<file path="src/rtl/csr_file_pkg.sv">
// Shared CSR definitions: addresses, mstatus bit positions and layout.
package pipes;

    localparam logic [11:0] CSR_MSTATUS  = 12'h300;
    localparam logic [11:0] CSR_MIE      = 12'h304;
    localparam logic [11:0] CSR_MTVEC    = 12'h305;
    localparam logic [11:0] CSR_MSCRATCH = 12'h340;
    localparam logic [11:0] CSR_MEPC     = 12'h341;
    localparam logic [11:0] CSR_MCAUSE   = 12'h342;
    localparam logic [11:0] CSR_MTVAL    = 12'h343;
    localparam logic [11:0] CSR_MIP      = 12'h344;
    localparam logic [11:0] CSR_MCYCLE   = 12'hB00;
    localparam logic [11:0] CSR_MINSTRET = 12'hB02;

    localparam int MSTATUS_MIE    = 3;
    localparam int MSTATUS_MPIE   = 7;
    localparam int MSTATUS_MPP_LO = 11;
    localparam int MSTATUS_MPP_HI = 12;

    // Only MIE, MPIE and MPP hold state; everything else reads back 0.
    localparam logic [63:0] MSTATUS_WMASK = (64'd1 << MSTATUS_MIE)
                                          | (64'd1 << MSTATUS_MPIE)
                                          | (64'd1 << MSTATUS_MPP_LO)
                                          | (64'd1 << MSTATUS_MPP_HI);

    typedef struct packed {
        logic [50:0] rsv_63_13;
        logic [1:0]  mpp;
        logic [2:0]  rsv_10_8;
        logic        mpie;
        logic [2:0]  rsv_6_4;
        logic        mie;
        logic [2:0]  rsv_2_0;
    } mstatus_t;

endpackage

</file>
<file path="src/rtl/csr_file_if.sv">
// Pipeline <-> CSR file bus: read port, write port, trap/mret and redirect.
interface csr_file_if;
    logic [11:0] ra;
    logic [63:0] rdata;
    logic        rillegal;
    logic        wvalid;
    logic [11:0] wa;
    logic [63:0] wdata;
    logic        trap_valid;
    logic [63:0] trap_pc;
    logic [63:0] trap_cause;
    logic [63:0] trap_tval;
    logic        mret_valid;
    logic        retire;
    logic        redirect_valid;
    logic [63:0] redirect_pc;
    logic [63:0] mstatus_o;

    modport master (
        output ra, wvalid, wa, wdata, trap_valid, trap_pc, trap_cause, trap_tval,
               mret_valid, retire,
        input  rdata, rillegal, redirect_valid, redirect_pc, mstatus_o
    );

    modport slave (
        input  ra, wvalid, wa, wdata, trap_valid, trap_pc, trap_cause, trap_tval,
               mret_valid, retire,
        output rdata, rillegal, redirect_valid, redirect_pc, mstatus_o
    );
endinterface

</file>
<file path="src/rtl/csr_file_counter.sv">
// 64-bit free-running counter; a load beats the increment, wraps silently.
module csr_counter (
    input  logic        clk,
    input  logic        resetn,
    input  logic        inc,
    input  logic        we,
    input  logic [63:0] wdata,
    output logic [63:0] q
);
    // load has precedence over increment
    always_ff @(posedge clk or negedge resetn) begin
        if (!resetn)  q <= '0;
        else if (we)  q <= wdata;
        else if (inc) q <= q + 64'd1;
    end
endmodule

</file>
<file path="src/rtl/csr_file.sv">
// Machine-mode CSR file with trap entry / mret and fetch redirect.
// Optional mcycle/minstret counters built when CSR_COUNTERS_EN is defined;
// otherwise 0xB00/0xB02 read as legal zeros and writes are dropped.
module csr_file
    import pipes::*;
(
    input  logic       clk,
    input  logic       resetn,
    csr_file_if.slave  bus
);
    mstatus_t    mstatus_q;
    logic [63:0] mie_q, mtvec_q, mscratch_q, mepc_q, mcause_q, mtval_q;

    // trap and mret both swallow a concurrent CSR write
    logic wr_en;
    assign wr_en = bus.wvalid & ~bus.trap_valid & ~bus.mret_valid;

`ifdef CSR_COUNTERS_EN
    logic [63:0] mcycle_q, minstret_q;
    logic        unused_pc0;
    assign unused_pc0 = bus.trap_pc[0];

    csr_counter u_mcycle (
        .clk   (clk),
        .resetn(resetn),
        .inc   (1'b1),
        .we    (wr_en && bus.wa == CSR_MCYCLE),
        .wdata (bus.wdata),
        .q     (mcycle_q)
    );

    csr_counter u_minstret (
        .clk   (clk),
        .resetn(resetn),
        .inc   (bus.retire),
        .we    (wr_en && bus.wa == CSR_MINSTRET),
        .wdata (bus.wdata),
        .q     (minstret_q)
    );
`else
    logic unused_in;
    assign unused_in = ^{bus.retire, bus.trap_pc[0]};
`endif

    // architectural CSR state: trap > mret > write
    always_ff @(posedge clk or negedge resetn) begin
        if (!resetn) begin
            mstatus_q  <= '0;
            mie_q      <= '0;
            mtvec_q    <= '0;
            mscratch_q <= '0;
            mepc_q     <= '0;
            mcause_q   <= '0;
            mtval_q    <= '0;
        end else if (bus.trap_valid) begin
            mepc_q         <= {bus.trap_pc[63:1], 1'b0};
            mcause_q       <= bus.trap_cause;
            mtval_q        <= bus.trap_tval;
            mstatus_q.mpie <= mstatus_q.mie;
            mstatus_q.mie  <= 1'b0;
            mstatus_q.mpp  <= 2'b11;
        end else if (bus.mret_valid) begin
            mstatus_q.mie  <= mstatus_q.mpie;
            mstatus_q.mpie <= 1'b1;
            mstatus_q.mpp  <= 2'b00;
        end else if (wr_en) begin
            case (bus.wa)
                CSR_MSTATUS:  mstatus_q  <= mstatus_t'(bus.wdata & MSTATUS_WMASK);
                CSR_MIE:      mie_q      <= bus.wdata;
                CSR_MTVEC:    mtvec_q    <= {bus.wdata[63:2], 1'b0, bus.wdata[0]};
                CSR_MSCRATCH: mscratch_q <= bus.wdata;
                CSR_MEPC:     mepc_q     <= {bus.wdata[63:1], 1'b0};
                CSR_MCAUSE:   mcause_q   <= bus.wdata;
                CSR_MTVAL:    mtval_q    <= bus.wdata;
                default:      ;
            endcase
        end
    end

    // one-cycle redirect pulse, target sampled from pre-update state
    always_ff @(posedge clk or negedge resetn) begin
        if (!resetn) begin
            bus.redirect_valid <= 1'b0;
            bus.redirect_pc    <= '0;
        end else begin
            bus.redirect_valid <= bus.trap_valid | bus.mret_valid;
            if (bus.trap_valid)
                bus.redirect_pc <= {mtvec_q[63:2], 2'b00};
            else if (bus.mret_valid)
                bus.redirect_pc <= mepc_q;
        end
    end

    // combinational read of current state, no write bypass
    always_comb begin
        bus.rdata    = '0;
        bus.rillegal = 1'b0;
        case (bus.ra)
            CSR_MSTATUS:  bus.rdata = mstatus_q;
            CSR_MIE:      bus.rdata = mie_q;
            CSR_MTVEC:    bus.rdata = mtvec_q;
            CSR_MSCRATCH: bus.rdata = mscratch_q;
            CSR_MEPC:     bus.rdata = mepc_q;
            CSR_MCAUSE:   bus.rdata = mcause_q;
            CSR_MTVAL:    bus.rdata = mtval_q;
            CSR_MIP:      bus.rdata = '0;
`ifdef CSR_COUNTERS_EN
            CSR_MCYCLE:   bus.rdata = mcycle_q;
            CSR_MINSTRET: bus.rdata = minstret_q;
`else
            CSR_MCYCLE:   bus.rdata = '0;
            CSR_MINSTRET: bus.rdata = '0;
`endif
            default:      bus.rillegal = 1'b1;
        endcase
    end

    assign bus.mstatus_o = mstatus_q;

endmodule

</file>
<file path="src/flat_wrapper.sv">
// flat-port wrapper written by rule: the top's interface ports become plain ports
module csr_file_flat import pipes::*;
  (clk, resetn, bus_ra, bus_wvalid, bus_wa, bus_wdata, bus_trap_valid, bus_trap_pc, bus_trap_cause, bus_trap_tval, bus_mret_valid, bus_retire, bus_rdata, bus_rillegal, bus_redirect_valid, bus_redirect_pc, bus_mstatus_o);
  csr_file_if bus_i ();
  input  logic clk;
  input  logic resetn;
  input wire logic [$bits(bus_i.ra)-1:0] bus_ra;
  input wire logic [$bits(bus_i.wvalid)-1:0] bus_wvalid;
  input wire logic [$bits(bus_i.wa)-1:0] bus_wa;
  input wire logic [$bits(bus_i.wdata)-1:0] bus_wdata;
  input wire logic [$bits(bus_i.trap_valid)-1:0] bus_trap_valid;
  input wire logic [$bits(bus_i.trap_pc)-1:0] bus_trap_pc;
  input wire logic [$bits(bus_i.trap_cause)-1:0] bus_trap_cause;
  input wire logic [$bits(bus_i.trap_tval)-1:0] bus_trap_tval;
  input wire logic [$bits(bus_i.mret_valid)-1:0] bus_mret_valid;
  input wire logic [$bits(bus_i.retire)-1:0] bus_retire;
  output wire logic [$bits(bus_i.rdata)-1:0] bus_rdata;
  output wire logic [$bits(bus_i.rillegal)-1:0] bus_rillegal;
  output wire logic [$bits(bus_i.redirect_valid)-1:0] bus_redirect_valid;
  output wire logic [$bits(bus_i.redirect_pc)-1:0] bus_redirect_pc;
  output wire logic [$bits(bus_i.mstatus_o)-1:0] bus_mstatus_o;
  assign bus_i.ra = bus_ra;
  assign bus_i.wvalid = bus_wvalid;
  assign bus_i.wa = bus_wa;
  assign bus_i.wdata = bus_wdata;
  assign bus_i.trap_valid = bus_trap_valid;
  assign bus_i.trap_pc = bus_trap_pc;
  assign bus_i.trap_cause = bus_trap_cause;
  assign bus_i.trap_tval = bus_trap_tval;
  assign bus_i.mret_valid = bus_mret_valid;
  assign bus_i.retire = bus_retire;
  assign bus_rdata = bus_i.rdata;
  assign bus_rillegal = bus_i.rillegal;
  assign bus_redirect_valid = bus_i.redirect_valid;
  assign bus_redirect_pc = bus_i.redirect_pc;
  assign bus_mstatus_o = bus_i.mstatus_o;
  csr_file u_core (.clk(clk), .resetn(resetn), .bus(bus_i));
endmodule
</file>
<file path="config.mk">
export PLATFORM = asap7
export DESIGN_NAME = csr_file_flat
export DESIGN_NICKNAME = d
export VERILOG_FILES = /design/src/rtl/csr_file_pkg.sv /design/src/rtl/csr_file_if.sv /design/src/rtl/csr_file_counter.sv /design/src/rtl/csr_file.sv /design/src/flat_wrapper.sv
export SDC_FILE = /design/constraint.sdc
export NUM_CORES = 1
export LEC_CHECK = 0
export BUFFER_PORTS_ARGS = -buffer_cell BUFx2_ASAP7_75t_R
export CORE_UTILIZATION = 60
export CORNER = WC
export DETAILED_ROUTE_END_ITERATION = 8
export GPL_ROUTABILITY_DRIVEN = 0
export PLACE_DENSITY_LB_ADDON = 0.2
export RECOVER_POWER = 100
export SETUP_SLACK_MARGIN = 50.0
export SLEW_MARGIN = 15
export SYNTH_ARGS = -nofsm -noshare
export SYNTH_HDL_FRONTEND = slang
export SYNTH_HIERARCHICAL = 1
export SYNTH_MINIMUM_KEEP_SIZE = 0
export SYNTH_SLANG_ARGS = --single-unit
</file>
<file path="constraint.sdc">
# times in ps, capacitances in fF
create_clock -name clk -period 790 [get_ports clk]
set_input_delay 158 -clock clk [delete_from_list [all_inputs] [get_ports clk]]
set_output_delay 158 -clock clk [all_outputs]
set_load 0.5 [all_outputs]
</file>
==> flow_summary_export.csv, run 1 <==
group,metric,value,unit
outcome,outcome,"complete, but fails checks",
outcome,violations,"max-slew violations",
worst_setup_path,cp-end-kind,"output pin",
logic_synthesis,async_reset_ff_frac,1.00,
logic_synthesis,ys_top_cells_by_area,"DFFASRHQNx1 45%, OA21x2 8.8%, AO221x1 7.3%, BUFx2 6.5%, NAND2x1 6.1%",
global_routing,grt_pass1_vias,26900,
logic_synthesis,syn_area,375,um2
routing,drcViolationCount,0,
clock_tree,clock_sinks,450,
logic_synthesis,synth_top_area_frac,0.455,
sta,clock.fmax,1320,MHz
logic_synthesis,ys.warnings.count,33,
floorplan,fp.dieW,27.0,um
layout,mostFrequentLayoutCells,"473 x BUFx2, 450 x DFFASRHQNx1, 450 x TIEHIx1, 394 x INVx1, 324 x OA21x2",
worst_setup_path,cp_max_fo,24,
routing,routed_wl,10.1,mm
global_routing,grtUsageTotal,0.160,
clock_tree,htree_levels,1,
power_and_ir_drop,peakVddDrop,0.00153,V
logic_synthesis,yosysSeqAreaShare,0.455,
sta,worstMarginPinSlew,518,ps
layout,final_layout_size_suffix_gt1_frac,0.330,
logic_synthesis,ys_types,28,
logic_synthesis,ys.flop_type,"DFFASRHQNx1",
global_routing,grt_max_degree,90,
power_and_ir_drop,leakage,4.26,uW
sta,finalCriticalPeriod,756,ps
floorplan,rows,92,
clock_tree,clk_latency,142,ps
placement,place_inst,3567,
floorplan,ios,480,
worst_setup_path,r2r_setup_slack,543,ps
routing,viasPerCell,8.26,
floorplan,die_area,729,um2
power_and_ir_drop,powerDensity,2570,nW/um2
placement,dpl_worst_slack,68.6,ps
routing,ant_nets,0,
worst_setup_path,critPathLaunchType,"primary input",
sta,postLayoutSetupSlackWorst,33.6,ps
logic_synthesis,synth-seq-cells,450,
floorplan,die_h,27.0,um
floorplan,start_util,0.605,
layout,layout_commonest_cell,"BUFx2",
worst_setup_path,cp_data_arrival_time,598,ps
global_routing,grt_pass1_wl,15.0,mm
clock_tree,cts_tree,"done",
worst_setup_path,critPathKind,"in -> out",
routing,routedWlPerCell,2.79,um
clock_tree,cts_hold_buf,0,
job,maxCapViolCount,0,
logic_synthesis,netlist_instances,2745,
sta,fin_skew,13.7,ps
sta,hold_violations,0,
logic_synthesis,synth_top_area_cell,"DFFASRHQNx1",
clock_tree,cts_buffers,26,
clock_tree,cts_buffer_depth,3,
layout,antenna_cells,0,
sta,slew_violations,569,
logic_synthesis,syn_area_per_cell,0.137,um2
global_routing,overflow,0,
placement,io_buffers,416,
routing,dr.first_iter.drc_count,1151,
sta,slew_headroom,-0.618,
routing,vias,29900,
worst_setup_path,critPathRequiredTime,632,ps
layout,area_growth,13.0,%
floorplan,design.core.area,620,um2
sta,setup_viol,0,
sta,tns,0,ps
layout,finalNonFillerCells,3617,
layout,final_nets,3699,
placement,dp_hpwl,6.69,mm
clock_tree,clk_pin_slew,25,ps
clock_tree,cts_root_buf,"BUFx8",
sta,fin_crit_sh,0.957,
routing,firstDrtPassIters,5,
layout,final_util,0.684,
sta,rsz0062_at_grt,"false",
worst_hold_path,hp-class,"in -> reg",
==> per-layer routing <==
metal | share of wire | track usage | wire [um]
M2 | 0.30 | 0.368 | 2980
M3 | 0.48 | 0.322 | 4830
M4 | 0.17 | 0.0488 | 1710
M5 | 0.056 | 0.0505 | 564
M6 | 0.000099 | 0.000339 | 1
M7 | 0.0013 | 0.00191 | 13
==> final cells by class <==
type	instances	area [um2]
Sequential cell	450	171
Fill cell	3287	196
Clock inverter	9	0.802
Timing Repair Buffer	494	37.3
Tap cell	184	5.37
Multi-Input combinational cell	1534	160
Tie cell	511	22.4
Clock buffer	39	9.90
Inverter	396	17.4
==> worst max-delay path, cell delays in order <==
cell and delay [ps]:
BUFx2 23, OR3x1 62, NOR3x1 51, AND5x1 75
BUFx2 85, AO221x1 73, AO221x1 37, BUFx2 30
==> timing repair <==
action | CTS | global route
endpoints found under the setup margin | 0 | 5
gates resized for setup | 0 | 1
setup buffers | 0 | 0
endpoints found under the hold margin | 0 | 0
==> Yosys cell counts (all sizes together), types with 4 or more instances <==
cell	instances
OR4	11
DFFASRHQN	450
OA211	127
OAI22	60
AO22	5
OR3	141
AND2	130
BUF	363
AND3	5
AO221	189
OA22	4
OR2	4
OAI21	4
AND5	4
NOR2	66
OR5	6
INV	396
OA21	324
AO21	130
AO32	58
NAND2	261
==> flip-flops by register name, summed over array words and instances (netlist names) <==
| register | count |
|---|---|
| u_core/bus.mstatus_o | 4 |
| u_core/bus.redirect_pc | 63 |
| u_core/bus.redirect_valid | 1 |
| u_core/mcause_q | 64 |
| u_core/mepc_q | 63 |
| u_core/mie_q | 64 |
| u_core/mscratch_q | 64 |
| u_core/mtval_q | 64 |
| u_core/mtvec_q | 63 |
==> where the power goes <==
part	internal (uW)	switching (uW)	total [uW]
clock	209	188	398
sequential	483	13.8	498
combinational	88.6	102	193
==> path summary, 6_finish.rpt <==
path,start,to,cells past startpoint
worst max-delay path,bus_ra[7],bus_rdata[1],8
max in group asynchronous,resetn,u_core/mtval_q[60],3
worst max register to register,u_core/mepc_q[47],u_core/bus.redirect_pc[47],3
worst min-delay path,bus_trap_cause[11],u_core/mcause_q[11],2
worst min register to register,u_core/mscratch_q[51],u_core/mscratch_q[51],2
min in group asynchronous,resetn,u_core/mtval_q[39],1
==> per-stage QoR <==
step                      area (um2)  total power [uW]  hold slack, ps
after CTS                        425              1080            26.8
after detailed placement         414               696             103
after global routing             424              1110            38.2
after global placement           414               693             102
final                            424              1090            45.1
after floorplan                  397               647             100
==> logic make-up after synthesis <==
kind of cell	share of synthesized area
AO/OA/AOI/OAI	0.278
other	0.000233
flip-flops	0.455
AND/OR/NAND/NOR	0.149
buffers and inverters	0.118
Power figures use the tool's default switching activity.
==> run 2, diff against run 1 <==
- ABC_AREA: not set -> 1
- BUFFER_PORTS_ARGS: -buffer_cell BUFx2_ASAP7_75t_R -> not set
- DONT_BUFFER_PORTS: not set -> 1
- SETUP_SLACK_MARGIN: 50.0 -> not set
==> flow_summary_export.csv, run 2 <==
group,metric,value,unit
worst_setup_path,ff2ff_path_depth,3,
worst_setup_path,r2r-start,"u_core/bus.mstatus_o[3]",
sta,fin_skew,13.5,ps
routing,dr.first_iter.drc_count,626,
worst_setup_path,cp-end-kind,"output pin",
worst_setup_path,critPathTopFamily,"simple AND/OR/NAND/NOR gates",
power_and_ir_drop,internal_power,739,uW
power_and_ir_drop,peakVddDrop,0.00137,V
worst_setup_path,cpMostUsedCell,"NAND2x1",
clock_tree,cts_buffer_depth,3,
worst_setup_path,critPathBufInv,1,
worst_setup_path,rr_endpoint,"u_core/bus.mstatus_o[7]",
logic_synthesis,synth_top_area_frac,0.471,
routing,viasPerCell,8.05,
power_and_ir_drop,combPwrFrac,0.128,
worst_setup_path,path_depth,8,
global_routing,grt_pass1_wl,12.8,mm
routing,routed_wl,8.70,mm
logic_synthesis,async_reset_ff_frac,1.00,
sta,rsz0062_at_grt,"false",
worst_setup_path,cpPeakStageDelay,97,ps
floorplan,die_area,705,um2
routing,firstDrtPassIters,5,
sta,clock.fmax,1350,MHz
placement,io_buffers,0,
placement,dp_hpwl,5.77,mm
sta,fin_crit_sh,0.937,
logic_synthesis,ys_types,30,
global_routing,grt.busiest_layer,"M2",
floorplan,ios,480,
placement,place_inst,2981,
layout,mostFrequentLayoutCells,"450 x DFFASRHQNx1, 450 x TIEHIx1, 343 x NOR2x1, 326 x AO21x1, 255 x OAI21x1",
floorplan,design.core.area,596,um2
floorplan,start_util,0.607,
logic_synthesis,yosysSeqAreaShare,0.471,
global_routing,overflow,0,
sta,hold_violations,0,
clock_tree,clk_latency,141,ps
power_and_ir_drop,pwr-share-clk,0.388,
clock_tree,postCtsSetupRepairBufs,0,
outcome,outcome,"complete, but fails checks",
layout,antenna_cells,0,
worst_hold_path,hp-class,"in -> reg",
worst_setup_path,critPathLaunch,"bus_ra[4]",
worst_setup_path,crit_path_end,"bus_rdata[25]",
power_and_ir_drop,seq_power_share,0.484,
logic_synthesis,syn_area_per_cell,0.146,um2
clock_tree,clock_sinks,450,
logic_synthesis,ys.flop_type,"DFFASRHQNx1",
clock_tree,cts_buffers,26,
global_routing,grtUsagem3,0.288,
clock_tree,htree_levels,1,
worst_setup_path,critPathRequiredTime,632,ps
logic_synthesis,synthMostInstantiatedCell,"DFFASRHQNx1",
worst_setup_path,cp_data_arrival_time,582,ps
logic_synthesis,netlist_instances,2470,
logic_synthesis,syn_area,362,um2
worst_setup_path,cp_max_fo,14,
worst_setup_path,critPathLaunchType,"primary input",
power_and_ir_drop,leakage,3.65,uW
power_and_ir_drop,powerDensity,2680,nW/um2
layout,area_growth,6.40,%
sta,tns,0,ps
logic_synthesis,ys.warnings.count,33,
layout,final_nets,3120,
outcome,violations,"max-capacitance violations, max-slew violations",
logic_synthesis,synth-seq-cells,450,
global_routing,grt_max_degree,197,
global_routing,use_m2,0.330,
global_routing,grt_use_m4,0.0581,
sta,worstMarginPinSlew,732,ps
layout,fill_cells,3015,
worst_setup_path,crit_chain,"NOR2x1, NAND2x1, NOR2x2, NAND2x1, NOR2x2, BUFx3, AOI22x1, NAND2x1",
sta,slew_headroom,-1.29,
clock_tree,cts_root_buf,"BUFx8",
power_and_ir_drop,switching_share,0.281,
sta,finalCriticalPeriod,740,ps
routing,ant_nets,0,
sta,slew_violations,784,
job,maxCapViolCount,1,
layout,final_layout_size_suffix_gt1_frac,0.0866,
worst_setup_path,cpMaxStageDelayCell,"BUFx3",
routing,routedWlPerCell,2.87,um
logic_synthesis,synthTopCellsByCount,"450 x DFFASRHQNx1, 342 x NOR2x1, 326 x AO21x1",
clock_tree,clk_pin_slew,25,ps
routing,drcViolationCount,0,
floorplan,rows,90,
floorplan,fp.dieW,26.6,um
worst_setup_path,r2r_setup_slack,544,ps
power_and_ir_drop,p_sw,290,uW
floorplan,die_h,26.6,um
clock_tree,cts_tree,"done",
worst_setup_path,critPathKind,"in -> out",
layout,finalNonFillerCells,3032,
global_routing,grtUsageTotal,0.145,
logic_synthesis,ys_top_cells_by_area,"DFFASRHQNx1 47%, NOR2x1 8.3%, OAI21x1 8.2%, AO21x1 7.9%, NAND2x1 5.1%",
logic_synthesis,synth_top_area_cell,"DFFASRHQNx1",
global_routing,grt_pass1_vias,22100,
routing,vias,24400,
sta,setup_viol,0,
run 2: cells by family after synthesis:
group	Yosys count	share of synthesized area
AO/OA/AOI/OAI	832	0.262
other	2	0.000242
AND/OR/NAND/NOR	734	0.184
flip-flops	450	0.471
buffers and inverters	452	0.0824
run 2: power by group through the flow:
stage,Combinational (uW),Clock (uW),Sequential [uW]
final,133,400,500
after global routing,140,417,501
after CTS,130,401,499
after detailed placement,130,0,508
after global placement,128,0,507
after floorplan,114,0,505
run 2: routing by layer:
layer | wire length [um] | up-vias
M3 | 4140 | 2219
M4 | 1420 | 351
M6 | 2 | 0
M2 | 2670 | 13500
M5 | 454 | 6
M7 | 0 | -
M1 | - | 8372
run 2: final cells by class:
type | count | area (um2) | area share
multi-input cells | 1566 | 161 | 0.418
well taps | 180 | 5.25 | 0.0136
tie cells | 511 | 22.4 | 0.0581
flip-flops and latches | 450 | 171 | 0.443
repair buffers | 57 | 5.23 | 0.0136
clock inverters | 3 | 0.248 | 0.000644
inverters | 222 | 9.72 | 0.0253
clock buffers | 43 | 10.6 | 0.0275
run 2: timing repair:
action	4_1_cts	5_1_grt
hold endpoints to repair	1	0
hold buffers	2	0
resized for setup	0	0
run 2: metrics by stage:
| stage | hold slack [ps] | power (uW) | setup WS (ps) | utilization | area, um2 |
|---|---|---|---|---|---|
| after global routing | 8.88 | 1060 | 32.9 | 0.646 | 385 |
| after floorplan | 79.0 | 619 | 183 | - | 384 |
| after CTS | 13.7 | 1030 | 73.2 | 0.650 | 387 |
| after global placement | 81.4 | 635 | 76.6 | 0.631 | 376 |
| final | 18.2 | 1030 | 49.5 | 0.646 | 385 |
| after detailed placement | 82.5 | 638 | 71.8 | 0.631 | 376 |
run 2: how the worst min path moves through the flow:
stage	startpoint	end	slack, ps	depth (start not counted)
2_1_floorplan	u_core/mepc_q[2]	u_core/mepc_q[2]	79	1
3_3_place_gp	u_core/mepc_q[41]	u_core/mepc_q[41]	81	1
3_5_place_dp	u_core/mepc_q[26]	u_core/mepc_q[26]	83	1
4_1_cts	bus_wdata[9]	u_core/mtvec_q[9]	14	1
5_1_grt	bus_wdata[58]	u_core/mie_q[58]	9	1
6_report	bus_wdata[9]	u_core/mie_q[9]	18	1
==> run 3, diff against run 2 <==
- ABC_AREA: 1 -> not set
- CTS_CLUSTER_DIAMETER: not set -> 8
==> flow_summary_export.csv, run 3 (synthesis results as in run 1) <==
group,metric,value,unit
clock_tree,cts_buffer_depth,3,
placement,place_area,381,um2
sta,slew_headroom,-1.79,
sta,worstMarginPinSlew,891,ps
routing,firstDrtPassIters,4,
worst_setup_path,cpPeakStageDelay,320,ps
routing,drcViolationCount,0,
sta,fin_crit_sh,0.911,
worst_setup_path,critPathRequiredTime,955,ps
worst_setup_path,cp-end-kind,"async pin",
power_and_ir_drop,powerDensity,2780,nW/um2
floorplan,design.core.area,620,um2
placement,io_buffers,0,
clock_tree,clock_sinks,450,
sta,tns,0,ps
routing,dr.first_iter.drc_count,914,
worst_setup_path,critPathTopFamily,"buffers and inverters",
power_and_ir_drop,power,1100,uW
worst_setup_path,cp_data_arrival_time,885,ps
clock_tree,cts_buffers,31,
sta,clock.fmax,1390,MHz
worst_setup_path,critPathKind,"in -> async",
power_and_ir_drop,pwr-share-clk,0.412,
floorplan,start_util,0.605,
worst_setup_path,crit_chain,"BUFx3, BUFx6f",
worst_setup_path,critPathLaunchType,"primary input",
routing,ant_nets,0,
global_routing,grtUsageTotal,0.153,
clock_tree,cts_hold_buf,2,
routing,viasPerCell,8.60,
power_and_ir_drop,switching_share,0.278,
sta,slew_violations,803,
worst_setup_path,critPathBufInv,2,
clock_tree,clk_pin_slew,25,ps
sta,finalCriticalPeriod,719,ps
job,maxCapViolCount,1,
floorplan,die_area,729,um2
layout,area_growth,5.50,%
worst_setup_path,critPathLaunch,"resetn",
floorplan,ios,480,
sta,fin_skew,15.2,ps
worst_setup_path,r2r-start,"u_core/bus.mstatus_o[12]",
global_routing,grt_pass1_vias,24000,
layout,final_nets,3259,
power_and_ir_drop,combPwrFrac,0.135,
layout,mostFrequentLayoutCells,"450 x DFFASRHQNx1, 450 x TIEHIx1, 395 x INVx1, 324 x OA21x2, 261 x NAND2x1",
placement,dp_hpwl,6.00,mm
floorplan,fp.dieW,27.0,um
worst_hold_path,hp-class,"in -> reg",
layout,antenna_cells,0,
routing,vias,27400,
clock_tree,cts_resized,0,
sta,hold_violations,0,
power_and_ir_drop,internal_power,791,uW
power_and_ir_drop,leakage,3.82,uW
clock_tree,postCtsSetupRepairBufs,0,
floorplan,die_h,27.0,um
worst_hold_path,hold_start,"bus_trap_tval[24]",
clock_tree,cts_tree,"done",
floorplan,rows,92,
sta,setup_viol,0,
clock_tree,clk_latency,148,ps
routing,routedWlPerCell,3.06,um
global_routing,grt_pass1_wl,14.2,mm
power_and_ir_drop,seq_power_share,0.453,
power_and_ir_drop,p_sw,306,uW
sta,rsz0062_at_grt,"false",
routing,routed_wl,9.74,mm
power_and_ir_drop,peakVddDrop,0.00145,V
clock_tree,cts_root_buf,"BUFx8",
worst_setup_path,cpMaxStageDelayCell,"BUFx3",
global_routing,grt_max_degree,324,
outcome,violations,"max-capacitance violations, max-slew violations",
global_routing,overflow,0,
outcome,outcome,"complete, but fails checks",
layout,final_layout_size_suffix_gt1_frac,0.232,
layout,fin_area,396,um2
worst_setup_path,cp_max_fo,182,
clock_tree,htree_levels,1,
run 3: cell count changes in the layout (fill, tap and decap cells not counted), moves of 141 or more:
cell,change
INVx1,+174
OR3x1,+141
AO21x1,-196
OA21x2,+322
NOR2x1,-277
OAI21x1,-251
run 3: path summary, 6_finish.rpt:
path / end / slack (ps) / cells after the start
max: u_core/mtval_q[9] / 71 / 2
min: u_core/mtval_q[24] / 13 / 1
max reg2reg: u_core/bus.mstatus_o[12] / 546 / 4
min reg2reg: u_core/mscratch_q[11] / 103 / 2
max in group clk: bus_rdata[27] / 72 / 6
min in group asynchronous: u_core/bus.redirect_pc[41] / 17 / 2
run 3: power by group through the flow:
stage | Clock, uW | Sequential (uW) | Combinational (uW)
3_3_place_gp | 0 | 506 | 137
3_5_place_dp | 0 | 507 | 139
2_1_floorplan | 0 | 505 | 142
5_1_grt | 471 | 500 | 156
6_report | 453 | 499 | 148
4_1_cts | 453 | 497 | 140
run 3: layout make-up:
cell class	instances	area, um2
well taps	184	5.37
repair buffers	49	5.72
clock buffers	38	10.6
fillers	3159	224
multi-input cells	1534	160
inverters	396	17.3
flip-flops and latches	450	171
tie cells	511	22.4
clock inverters	18	3.63
run 3: metal layers:
layer	routed length, um	vias to the layer above	share of wire	global-route usage
M4	1740	436	0.18	0.0694
M6	11	0	0.0011	0
M5	558	8	0.057	0.0495
M7	0	-	0	0
M3	4540	2857	0.47	0.300
M2	2890	14800	0.30	0.340
M1	-	9235	-	-
run 3: through the flow:
stage / util / std cells / setup WS (ps) / hold WS (ps)
2_1_floorplan: - / 3254 / 166 / 100
3_3_place_gp: 0.615 / 3116 / 90.3 / 103
3_5_place_dp: 0.615 / 3116 / 83.8 / 103
4_1_cts: 0.638 / 3174 / 83.7 / 10.0
5_1_grt: 0.639 / 3180 / 66.2 / 5.82
6_report: 0.639 / 3180 / 70.7 / 13.3
